**src/rtl/aes128_job_ctrl.sv**
```systemverilog
// Job controller for the aes128 core: accepts one block over valid/ready, pulses the
// core enable, waits for the core_ready rising edge (with watchdog) and returns the result.
module aes128_job_ctrl #(
    parameter int unsigned TIMEOUT_CYC = 255,
    parameter int unsigned TMO_W       = 16
) (
    input  logic         clk,
    input  logic         rst_n,
    input  logic         s_valid,
    output logic         s_ready,
    input  logic [127:0] s_data,
    input  logic         s_decrypt,
    input  logic         s_first,
    input  logic [127:0] cfg_key,
    input  logic [3:0]   cfg_mode,
    input  logic [127:0] cfg_iv,
    input  logic [15:0]  cfg_seg_len,
    output logic         core_cipher_en,
    output logic         core_decipher_en,
    output logic         core_chain_en,
    output logic [127:0] core_data_in,
    output logic [127:0] core_key,
    output logic [3:0]   core_mode,
    output logic [127:0] core_iv,
    output logic [15:0]  core_seg_len,
    input  logic [127:0] core_data_out,
    input  logic         core_ready,
    output logic         m_valid,
    input  logic         m_ready,
    output logic [127:0] m_data,
    output logic         m_err,
    output logic         busy
);

    localparam logic [1:0] S_IDLE  = 2'd0;
    localparam logic [1:0] S_START = 2'd1;
    localparam logic [1:0] S_WAIT  = 2'd2;
    localparam logic [1:0] S_OUT   = 2'd3;

    localparam bit               TMO_EN   = (TIMEOUT_CYC != 0);
    localparam logic [TMO_W-1:0] TMO_LAST = TMO_W'(TIMEOUT_CYC - 1);

    logic [1:0]       state_q,   state_d;
    logic [127:0]     data_q,    data_d;
    logic [127:0]     key_q,     key_d;
    logic [3:0]       mode_q,    mode_d;
    logic [127:0]     iv_q,      iv_d;
    logic [15:0]      seg_len_q, seg_len_d;
    logic             decrypt_q, decrypt_d;
    logic             first_q,   first_d;
    logic             ready_d_q;
    logic [TMO_W-1:0] cnt_q,     cnt_d;
    logic [127:0]     m_data_q,  m_data_d;
    logic             m_err_q,   m_err_d;
    logic             ready_rise;

    // Handshake, enable and chain outputs are decoded straight from the state register.
    assign s_ready          = (state_q == S_IDLE);
    assign busy             = (state_q != S_IDLE);
    assign m_valid          = (state_q == S_OUT);
    assign core_cipher_en   = (state_q == S_START) && !decrypt_q;
    assign core_decipher_en = (state_q == S_START) &&  decrypt_q;
    assign core_chain_en    = (state_q != S_IDLE) && !first_q;
    assign core_data_in     = data_q;
    assign core_key         = key_q;
    assign core_mode        = mode_q;
    assign core_iv          = iv_q;
    assign core_seg_len     = seg_len_q;
    assign m_data           = m_data_q;
    assign m_err            = m_err_q;

    assign ready_rise = core_ready && !ready_d_q;

    // Next-state and datapath update.
    always_comb begin
        state_d   = state_q;
        data_d    = data_q;
        key_d     = key_q;
        mode_d    = mode_q;
        iv_d      = iv_q;
        seg_len_d = seg_len_q;
        decrypt_d = decrypt_q;
        first_d   = first_q;
        cnt_d     = cnt_q;
        m_data_d  = m_data_q;
        m_err_d   = m_err_q;
        case (state_q)
            S_IDLE: begin
                if (s_valid) begin
                    data_d    = s_data;
                    key_d     = cfg_key;
                    mode_d    = cfg_mode;
                    iv_d      = cfg_iv;
                    seg_len_d = cfg_seg_len;
                    decrypt_d = s_decrypt;
                    first_d   = s_first;
                    state_d   = S_START;
                end
            end
            S_START: begin
                cnt_d   = '0;
                state_d = S_WAIT;
            end
            S_WAIT: begin
                // A rising edge beats a watchdog expiry in the same cycle.
                if (ready_rise) begin
                    m_data_d = core_data_out;
                    m_err_d  = 1'b0;
                    state_d  = S_OUT;
                end else if (TMO_EN && (cnt_q == TMO_LAST)) begin
                    m_data_d = '0;
                    m_err_d  = 1'b1;
                    state_d  = S_OUT;
                end else begin
                    cnt_d = cnt_q + TMO_W'(1);
                end
            end
            S_OUT: begin
                if (m_ready) state_d = S_IDLE;
            end
            default: state_d = S_IDLE;
        endcase
    end

    always_ff @(posedge clk or negedge rst_n) begin
        if (!rst_n) begin
            state_q   <= S_IDLE;
            data_q    <= '0;
            key_q     <= '0;
            mode_q    <= '0;
            iv_q      <= '0;
            seg_len_q <= '0;
            decrypt_q <= 1'b0;
            first_q   <= 1'b0;
            ready_d_q <= 1'b0;
            cnt_q     <= '0;
            m_data_q  <= '0;
            m_err_q   <= 1'b0;
        end else begin
            state_q   <= state_d;
            data_q    <= data_d;
            key_q     <= key_d;
            mode_q    <= mode_d;
            iv_q      <= iv_d;
            seg_len_q <= seg_len_d;
            decrypt_q <= decrypt_d;
            first_q   <= first_d;
            ready_d_q <= core_ready;
            cnt_q     <= cnt_d;
            m_data_q  <= m_data_d;
            m_err_q   <= m_err_d;
        end
    end

endmodule

```
**config.mk**
```make
export PLATFORM = ihp-sg13g2
export DESIGN_NAME = aes128_job_ctrl
export DESIGN_NICKNAME = d
export VERILOG_FILES = /design/src/rtl/aes128_job_ctrl.sv
export SDC_FILE = /design/constraint.sdc
export NUM_CORES = 1
export LEC_CHECK = 0
export BUFFER_PORTS_ARGS = -buffer_cell sg13g2_buf_4
export CORE_UTILIZATION = 25
export CTS_CLUSTER_DIAMETER = 100
export DETAILED_ROUTE_END_ITERATION = 7
export PLACE_DENSITY_LB_ADDON = 0.12
export REMOVE_ABC_BUFFERS = 1
export SYNTH_ARGS = -nofsm -noshare
export SYNTH_HDL_FRONTEND = slang
export SYNTH_SLANG_ARGS = --single-unit
```
**constraint.sdc**
```tcl
create_clock -name clk -period 1.94 [get_ports clk]
set_clock_uncertainty 0.15 [all_clocks]
set_input_delay 0.291 -clock clk [delete_from_list [all_inputs] [get_ports clk]]
set_output_delay 0.291 -clock clk [all_outputs]
set_load 0.02 [all_outputs]
```
==> Word-level counts from Yosys, hierarchy flattened <==
Index checks and enable logic that the tools add are counted.
Widths: inputs -> output; s select.
{ "word_totals": {"out_inout_bits": 539, "elab_cells": 49, "in_bits": 539, "reg_bits": 554} }
{ "op_classes": {"reduce_logical": 15, "n_addsub": 1, "n_mux": 12, "eq_ne": 9} }
{ "ops": {"columns": ["cell", "count"], "rows": [
  ["$mux 128", 2],
  ["$mux 16", 2],
  ["$pmux 16 s2", 1],
  ["$add 16x1->16 const B", 1],
  ["$eq 16x8->1 const B", 1],
  ["$mux 2", 4],
  ["$pmux 2 s4", 1],
  ["$ne 2x2->1 const B", 3],
  ["$reduce_and 3->1", 2],
  ["$reduce_bool 2->1", 3],
  ["$eq 2x2->1 const B", 2],
  ["$logic_and 1x1->1", 4],
  ["$reduce_and 2->1", 2],
  ["$logic_not 1->1", 3],
  ["$ne 3x3->1 const B", 1],
  ["$eq 2x1->1 const B", 1],
  ["$logic_not 2->1", 1],
  ["$mux 1", 2],
  ["$ne 2x1->1 const B", 1]
]} }

==> Longest topological paths before layout <==
Gate-level depths: netlist (run 1).
{ "logic_depth": {"depth_word": 4, "ltp_mapped": 8, "ltp_nobuf": 5} }

==> Least setup slack after synthesis (run 1) <==
OpenSTA, ideal clock, no wires.
{ "synth_timing": {"path_type": "register to register", "startpoint": "reg cnt_q[12]", "endpoint": "reg m_data_q[100], in the netlist m_data[100]", "t_arrival_ns": 1.066, "setup_ns": 0.122, "n_path_buf": 3, "path_stages_with_launch": 9, "setup_slack_ns": 0.602, "t_required_ns": 1.668, "period_less_slack_ns": 1.338, "path_cell_list": "dfrbpq_1 > buf_8 > or4_1 > nor4_2 > a21oi_2 > nor2_2 > buf_16 > buf_16 > o21ai_1"} }
{ "synth_via": {"elab_chain_len": 3} }
{ "synth_rtl": {"columns": ["item", "line", "text"], "rows": [
  ["start, declared", "52", "logic [TMO_W-1:0] cnt_q, cnt_d;"],
  ["start signal, assigned", "149", "cnt_q <= cnt_d;"],
  ["$eq 16x8->1", "110", "end else if (TMO_EN && (cnt_q == TMO_LAST)) begin"],
  ["$reduce_bool 2->1 (no line)", null, null],
  ["$reduce_and 2->1 (no line)", null, null],
  ["end signal, assigned", "150", "m_data_q <= m_data_d;"],
  ["end, declared", "53", "logic [127:0] m_data_q, m_data_d;"]
]} }
No other way between the ends.
A chain may end at the register's enable or synchronous reset.

==> Worst setup path in the final report (run 1) <==
{ "layout_timing": {"startpoint": "in core_ready", "endpoint": "reg m_data_q[121], in the netlist m_data[121]"} }
{ "layout_via": {"elab_chain_len": 3, "elab_cells_between_ends": 4, "cone_classes": "1 x mux; 3 x reduce/logical"} }
{ "layout_rtl": {"columns": ["item", "line", "text"], "rows": [
  ["start, declared", "27", "input logic core_ready,"],
  ["$logic_and 1x1->1 (*)", "72", "assign ready_rise = core_ready && !ready_d_q;"],
  ["$reduce_bool 2->1 (no line)", null, null],
  ["$reduce_and 2->1 (no line)", null, null]
]} }
Every way passes the cells marked *; elsewhere a longest branch is shown, timed or not.

==> impl_metrics.yaml, run 1 <==
sta:
  rsz0062_at_grt: "no"
  max_freq_mhz: 564.6
  fin_setup_tns_ns: 0
  fin_crit_ns: 1.771
  slew_viol_final: 0
  hold_viol: 0
  setup_violations: 0
  setup_ws_ns: 0.1689
  drv_fanout: 1
  relSlewSlack: 0.8741
  period_share: 0.9130
  tightest_slew_ns: 0.3156
die:
  std_cell_rows: 105
  start_util: 0.2513
  fp.dieArea_um2: 187900
  die_x_um: 433.4
  io_pins: 1078
  core_um2: 157900
  die_h_um: 433.4
  nWellTaps: 0
global_route:
  track_usage: 0.09217
  grt_max_degree: 17
  grt_pass1_vias: 20820
  grt_pass1_wl_um: 189400
  grt_overflow: 0
  antenna_found_initial: 0
clock_network:
  hold_buffers: 536
  cts_max_level: 4
  root_buffer: "buf_16"
  cts.sinks: 554
  postCtsSetupBuffers: 0
  cts.reportedPaths.clkPinSlew_ns: 0.02
  cts_buffers: 87
  cts_tree: "built"
  clock_path_buffers: 3
  ctsResizeCount: 0
  clk_latency_ns: 0.34
setup_path:
  r2r_slack_ns: 0.26
  cp.required_ns: 2.00
  rr_startpoint: "cnt_q[12]"
  criticalPathCategory: "in -> reg"
  crit_arrival_ns: 1.83
  reg2reg_depth: 8
  cp-end-kind: "flop"
  rr_endpoint: "m_data[121]"
  startpoint_type: "primary input"
  crit_fanout: 8
power_and_ir_drop:
  combPwrFrac: 0.327
  leakage_nw: 6309
  power.density_nw_per_um2: 777.5
  max-vdd-ir-drop_mv: 18.09
  clockPowerShare: 0.203
  p_int_mw: 39.78
  p_sw_mw: 14.04
  switching_share: 0.2609
  seqPwrFrac: 0.470
yosys:
  synth-seq-area-share: 0.6838
  yosysUniqueCellTypes: 30
  synthesis.area_um2: 39690
  synthCells: 1538
  ys_warn_count: 1
  syn_avg_cell_area_um2: 25.81
  synth_area_leader_cell: "dfrbpq_1"
  synthTopCellsByArea: "dfrbpq_1 (68%), mux2_1 (19%), o21ai_1 (3.1%)"
  synth_seq_cells: 554
  yosys.area.top_type_share: 0.6838
routing:
  drc_errors: 0
  drt_iter0_drc: 957
  postRouteWirelength_um: 136700
  vias: 18520
  via_per_inst: 5.432
  wl_per_cell_um: 40.09
  ant_nets: 0
  drt_pass1_iterations: 5
worst_hold_path:
  hold_path_end: "state_q[0]"
  hp-class: "in -> reg"
  hold_depth: 4
  hold_path.startpoint: "s_valid"
finish:
  fin_util: 0.4383
  layout_common_cells: "buf_4 (1081), dfrbpq_1 (554), dlygate4sd3_1 (536)"
  syn_to_final_growth_pct: 74.44
  drive_above_1_share: 0.3617
  finalNetCount: 3937
  diodes: 0
  final_common_cell: "buf_4"
  fin_cells: 3409
  finalInstanceArea_um2: 69230
flow_run:
  drv_cap: 0
place:
  placed_cells: 2773
  dp_slack_ns: 0.2161
  post-dp-hpwl_um: 112200
  gp_congestion: 0.6330
  dpl_cell_area_um2: 56060
  port_buffers: 1077
status:
  failed_checks: "max-fanout violations"
  status: "finished, violations left"
[critical path, stage by stage]
cell           delay, ns
dlygate4sd3_1       0.36
buf_4               0.10
nor2b_1             0.29
a21oi_2             0.10
nor2_2              0.11
buf_8               0.12
buf_1               0.16
buf_1               0.20
o21ai_1             0.10
[registers in the layout, indices dropped and copies added (netlist names)]
name,count
core_key,128
m_data,128
core_data_in,128
ready_d_q,1
state_q,2
core_seg_len,16
first_q,1
m_err,1
core_iv,128
core_mode,4
cnt_q,16
decrypt_q,1
[cell type report]
cell class,count,area (um2)
clock inverter,3,21.77
multi-input combinational,763,10470
sequential,554,27140
timing repair buffer,1855,26460
fill,8935,88700
inverter,137,745.7
clock buffer,97,4400
[Yosys cell counts (all sizes together)]
cell type	number
and2	5
a21o	2
buf	84
nand3	11
nor4	5
nor2b	1
a22oi	4
nand2b	5
nand2	141
and4	1
inv	137
nand4	4
xor2	3
mux2	409
or4	1
nor2	18
dfrbpq	554
and3	2
nor3	7
o21ai	136
or3	1
a21oi	7
[per-stage QoR]
step	hold slack (ns)	power, mW
floorplan	0.1210	33.79
global placement	0.1360	42.33
detailed placement	0.1372	42.32
CTS	0.03444	54.12
global route	0.08349	55.81
finish	0.1329	53.82
[logic make-up (layout without fill, tap and decap cells)]
group | Yosys count | count (layout) | share of synthesized area
and+or+nand+nor | 202 | 202 | 0.04105
DFF | 554 | 554 | 0.6838
buffers and inverters | 221 | 2092 | 0.05248
AOI/OAI and AO/OA | 149 | 149 | 0.03456
xor gates and xnor gates | 3 | 3 | 0.001097
muxes | 409 | 409 | 0.1870
[how the worst max path moves through the flow]
stage | startpoint | end | cells after the start
final | core_ready | m_data[121] | 9
after global routing | state_q[1] | core_iv[63] | 7
after CTS | cnt_q[12] | m_data[98] | 9
after detailed placement | core_ready | m_data[98] | 9
after global placement | core_ready | m_data[121] | 8
after floorplan | state_q[1] | core_data_in[0] | 3
[metal layers]
metal	track usage	wire length (um)
Metal4	0.003040	2549
Metal3	0.1453	59930
Metal5	0	48
Metal2	0.2283	74130
[power groups by stage]
stage	Clock, mW	Combinational, mW	Sequential [mW]
CTS	11.1	17.7	25.3
global route	11.5	18.6	25.8
global placement	0	17.0	25.4
finish	10.9	17.6	25.3
detailed placement	0	16.9	25.4
floorplan	0	6.12	27.7
(Power assumes the default switching activity.)
==> run 2: changes to the inputs <==
Settings changed: CORE_AREA set to 18 18 349 352, CORE_UTILIZATION 25 to unset, DIE_AREA set to 0 0 367 370.
==> run 2 against run 1 <==
Cell count grew 0.18%. Utilization up 19 points. Worst setup slack better by 0.075 ns. First-iteration DRC count rose by 0.10%. Worst hold slack worse by 0.0047 ns. The flow still finishes with violations (max-fanout violations). Sequential cell count is the same. Sequential power about the same. Non-clock buffer count up 7.
==> impl_metrics.yaml, run 2 (same netlist as run 1, synthesis figures left out) <==
worst_hold_path:
  hold_depth: 4
  hold_path.startpoint: "s_valid"
  hold_path_end: "state_q[0]"
  hp-class: "in -> reg"
sta:
  setup_ws_ns: 0.2443
  max_freq_mhz: 589.7
  fin_crit_ns: 1.696
  rsz0062_at_grt: "no"
  period_share: 0.8741
  drv_fanout: 1
  slew_viol_final: 0
  hold_viol: 0
  relSlewSlack: 0.8737
  setup_violations: 0
  tightest_slew_ns: 0.3166
setup_path:
  crit_buf_inv: 4
  cp-end-kind: "flop"
  criticalPathCategory: "in -> reg"
  path_common_cell: "buf_1"
  cp.required_ns: 1.98
  rr_startpoint: "state_q[1]"
  reg2reg_depth: 6
  path_delay_family: "buffers and inverters"
  crit_slowest_cell: "dlygate4sd3_1"
  startpoint_type: "primary input"
  r2r_slack_ns: 0.29
  crit_fanout: 8
  rr_endpoint: "core_seg_len[1]"
  path_cells: "dlygate4sd3_1 > buf_4 > nor2b_1 > a21oi_2 > nor2_2 > buf_1 > buf_1 > o21ai_1"
  cp_slowest_stage_delay_ns: 0.36
  crit_arrival_ns: 1.74
place:
  post-dp-hpwl_um: 113200
  placed_cells: 2779
  gp_congestion: 0.6511
  dpl_cell_area_um2: 56420
  dp_slack_ns: 0.2530
  port_buffers: 1077
status:
  failed_checks: "max-fanout violations"
  status: "finished, violations left"
global_route:
  grt_overflow: 0
  track_usage: 0.1309
  antenna_found_initial: 2
  grt_max_degree: 17
  grt_pass1_vias: 21000
  grt_pass1_wl_um: 194100
die:
  die_x_um: 367
  fp.dieArea_um2: 135800
  core_um2: 110000
  start_util: 0.3608
  die_h_um: 370
  std_cell_rows: 88
  io_pins: 1078
  nWellTaps: 0
routing:
  drc_errors: 0
  drt_iter0_drc: 958
  via_per_inst: 5.608
  postRouteWirelength_um: 141100
  wl_per_cell_um: 41.31
  drt_pass1_iterations: 5
  vias: 19150
  ant_nets: 0
clock_network:
  cts.sinks: 554
  cts_max_level: 4
  root_buffer: "buf_16"
  clock_path_buffers: 3
  cts_tree: "built"
  ctsResizeCount: 0
  clk_latency_ns: 0.32
  cts.reportedPaths.clkPinSlew_ns: 0.02
  cts_buffers: 87
power_and_ir_drop:
  leakage_nw: 3377
  power.density_nw_per_um2: 779.8
  max-vdd-ir-drop_mv: 20.15
finish:
  syn_to_final_growth_pct: 75.38
  finalInstanceArea_um2: 69610
  fin_cells: 3415
  final_common_cell: "buf_4"
  drive_above_1_share: 0.3681
  finalNetCount: 3944
  layout_common_cells: "buf_4 (1088), dfrbpq_1 (554), dlygate4sd3_1 (537)"
  diodes: 0
flow_run:
  drv_cap: 0
run 2: changes by cell type in the layout (fill, tap and decap cells not counted), sizes merged:
cell	delta
inv	-1
buf	+6
dlygate4sd3	+1
run 2: how the worst max path moves through the flow:
stage	cells past startpoint	slack (ns)	start	to
final	8	0.24	core_ready	m_data[25]
after CTS	6	0.24	state_q[1]	core_seg_len[1]
after global placement	6	0.29	s_valid	core_key[18]
after detailed placement	6	0.25	s_valid	core_key[95]
after global routing	6	0.17	state_q[1]	core_iv[118]
after floorplan	3	-5.43	state_q[1]	core_data_in[0]
run 2: report_power, final:
part / total [mW] / internal, mW / switching [mW]
Sequential: 25.4 / 23.1 / 2.29
Clock: 10.9 / 7.26 / 3.59
Combinational: 18.0 / 9.55 / 8.48
run 2: area by class of cell:
class                      instances  area, um2
clock buffer                      97       4400
inverter                         137      745.7
multi-input combinational        763      10470
fill                            4834      40400
sequential                       554      27140
timing repair buffer            1862      26840
clock inverter                     2      18.14
run 2: metal layers:
layer,routed length (um),vias up,global-route usage
Metal1,-,9369,-
Metal5,150,-,0.0003790
Metal3,63050,350,0.2091
Metal4,3428,6,0.005083
Metal2,74440,9428,0.3192
run 2: worst min-delay path: cells and delay by family:
| family | cells | cell delay [ns] |
|---|---|---|
| simple gates | 1 | 0.07 |
| compound gates | 2 | 0.13 |
| buf+inv | 1 | 0.06 |
run 2: metrics by stage:
stage / power, mW / hold WS (ns) / util / TNS [ns]
6_report: 54.28 / 0.1282 / 0.6327 / 0
3_5_place_dp: 42.55 / 0.1381 / 0.5128 / 0
5_1_grt: 56.06 / 0.1022 / 0.6327 / 0
2_1_floorplan: 33.79 / 0.1210 / - / -2271.92
4_1_cts: 54.21 / 0.06753 / 0.6326 / 0
3_3_place_gp: 42.44 / 0.1354 / 0.5127 / 0
run 2: repair_timing:
| action | 4_1_cts | 5_1_grt |
|---|---|---|
| setup buffers | 0 | 0 |
| hold endpoints to repair | 537 | 1 |
| hold buffers | 536 | 1 |
| endpoints found under the setup margin | 0 | 0 |
==> run 3: changes to the inputs <==
--- a/config.mk
+++ b/config.mk
@@ -8,2 +8,3 @@
 export BUFFER_PORTS_ARGS = -buffer_cell sg13g2_buf_4
+export CAP_MARGIN = 15
 export CORE_AREA = 18 18 349 352
==> constraint.sdc (replaced) <==
create_clock -name clk -period 1.94 [get_ports clk]
set_clock_uncertainty 0.15 [all_clocks]
set_input_delay 0.097 -clock clk [delete_from_list [all_inputs] [get_ports clk]]
set_output_delay 0.097 -clock clk [all_outputs]
set_load 0.02 [all_outputs]
==> run 3 against run 2 <==
The run still ends with max-fanout violations unresolved. First-iteration DRC count fell by 3.0%. Cell count barely moved. Register-to-register slack got worse by 0.05 ns. Critical path type is now reg -> reg. Highest routed layer unchanged.
==> impl_metrics.yaml, run 3 (same netlist as run 1, synthesis figures left out) <==
finish:
  final_common_cell: "buf_4"
  diodes: 0
  syn_to_final_growth_pct: 74.87
  layout_common_cells: "buf_4 (1084), dfrbpq_1 (554), dlygate4sd3_1 (538)"
  finalNetCount: 3947
  drive_above_1_share: 0.3619
place:
  dp_slack_ns: 0.09415
  gp_congestion: 0.6529
  port_buffers: 1077
  post-dp-hpwl_um: 112100
routing:
  drt_iter0_drc: 929
  via_per_inst: 5.591
  wl_per_cell_um: 40.70
  ant_nets: 0
  vias: 19110
  drc_errors: 0
  drt_pass1_iterations: 5
  postRouteWirelength_um: 139100
die:
  io_pins: 1078
  nWellTaps: 0
  die_h_um: 370
  core_um2: 110000
  die_x_um: 367
  start_util: 0.3608
  std_cell_rows: 88
  fp.dieArea_um2: 135800
global_route:
  grt_pass1_vias: 21200
  grt_overflow: 0
  grt_max_degree: 17
  antenna_found_initial: 2
  track_usage: 0.1291
  grt_pass1_wl_um: 191600
sta:
  tightest_slew_ns: 0.4059
  rsz0062_at_grt: "no"
  period_share: 0.8748
  fin_crit_ns: 1.697
  setup_violations: 0
  setup_ws_ns: 0.2429
  max_freq_mhz: 589.2
  slew_viol_final: 0
  relSlewSlack: 0.8381
  hold_viol: 0
  drv_fanout: 1
setup_path:
  criticalPathCategory: "reg -> reg"
  r2r_slack_ns: 0.24
  path_cells: "buf_1 > nand2b_1 > nor2_2 > buf_8 > buf_1 > buf_2 > nand2_1 > o21ai_1"
  crit_slowest_cell: "nor2_2"
  cp_slowest_stage_delay_ns: 0.32
  crit_fanout: 8
  cp.required_ns: 2.00
  path_common_cell: "buf_1"
  startpoint_type: "flop"
  cp-end-kind: "flop"
  crit_arrival_ns: 1.75
status:
  status: "finished, violations left"
  failed_checks: "max-fanout violations"
power_and_ir_drop:
  power_mw: 54.14
  max-vdd-ir-drop_mv: 19.97
  power.density_nw_per_um2: 780.1
  leakage_nw: 3379
clock_network:
  cts_tree: "built"
  cts.sinks: 554
  clk_latency_ns: 0.33
  cts_max_level: 4
  cts_buffers: 87
  clock_path_buffers: 3
  cts.reportedPaths.clkPinSlew_ns: 0.02
  root_buffer: "buf_16"
worst_hold_path:
  hp-class: "in -> reg"
flow_run:
  drv_cap: 0
run 3: cell count changes in the layout (fill, tap and decap cells not counted), sizes merged:
cell         delta
buf             +3
dlygate4sd3     +1
inv             -1
run 3: per-layer routing:
layer | share of wire | vias to the layer above | global-route usage | wire [um]
Metal5 | 0.00031 | - | 0 | 43
Metal4 | 0.024 | 8 | 0.006124 | 3276
Metal3 | 0.45 | 342 | 0.2102 | 63140
Metal2 | 0.52 | 9369 | 0.3091 | 72650
Metal1 | - | 9392 | - | -
run 3: final cells by class:
| cell class | instances | area (um2) |
|---|---|---|
| inverter | 137 | 745.7 |
| multi-input combinational | 763 | 10470 |
| fill | 4850 | 40610 |
| clock buffer | 98 | 4445 |
| sequential | 554 | 27140 |
| timing repair buffer | 1865 | 26600 |
| clock inverter | 1 | 5.443 |
run 3: repair_timing:
item | in CTS | in global routing
setup buffers | 0 | 3
endpoints found under the hold margin | 549 | 0
gates resized for setup | 0 | 0
hold buffers | 538 | 0
setup endpoints to repair | 0 | 10
run 3: per-stage QoR:
stage | hold slack [ns] | utilization | instance area [um2] | std cells | TNS, ns
after floorplan | -0.02077 | - | 38350 | 1454 | -2271.92
final | 0.09247 | 0.6309 | 69400 | 3418 | 0
after global placement | 0.04766 | 0.5102 | 56120 | 2775 | 0
after detailed placement | 0.04812 | 0.5104 | 56140 | 2778 | 0
after CTS | 0.04570 | 0.6307 | 69380 | 3415 | 0
after global routing | 0.04232 | 0.6309 | 69400 | 3418 | 0
run 3: critical path: cells and delay by family, from the launching register on:
kind            cells  cell delay [ns]
compound gates      1             0.04
simple gates        3             0.57
buf+inv             4             0.62
flops               1             0.18
run 3: final timing paths:
kind / start / endpoint / depth (start not counted)
max in group asynchronous: rst_n / m_data[112] / 5
min: core_ready / ready_d_q / 2
max: state_q[0] / m_data[97] / 8
min reg2reg: m_data[92] / m_data[92] / 2
max reg2reg: state_q[0] / m_data[97] / 8
min in group asynchronous: rst_n / core_data_in[8] / 3
run 3: power by group:
group / internal, mW / switching (mW)
Sequential: 23.1 / 2.25
Clock: 7.33 / 3.55
Combinational: 9.45 / 8.47
Total: 39.9 / 14.3
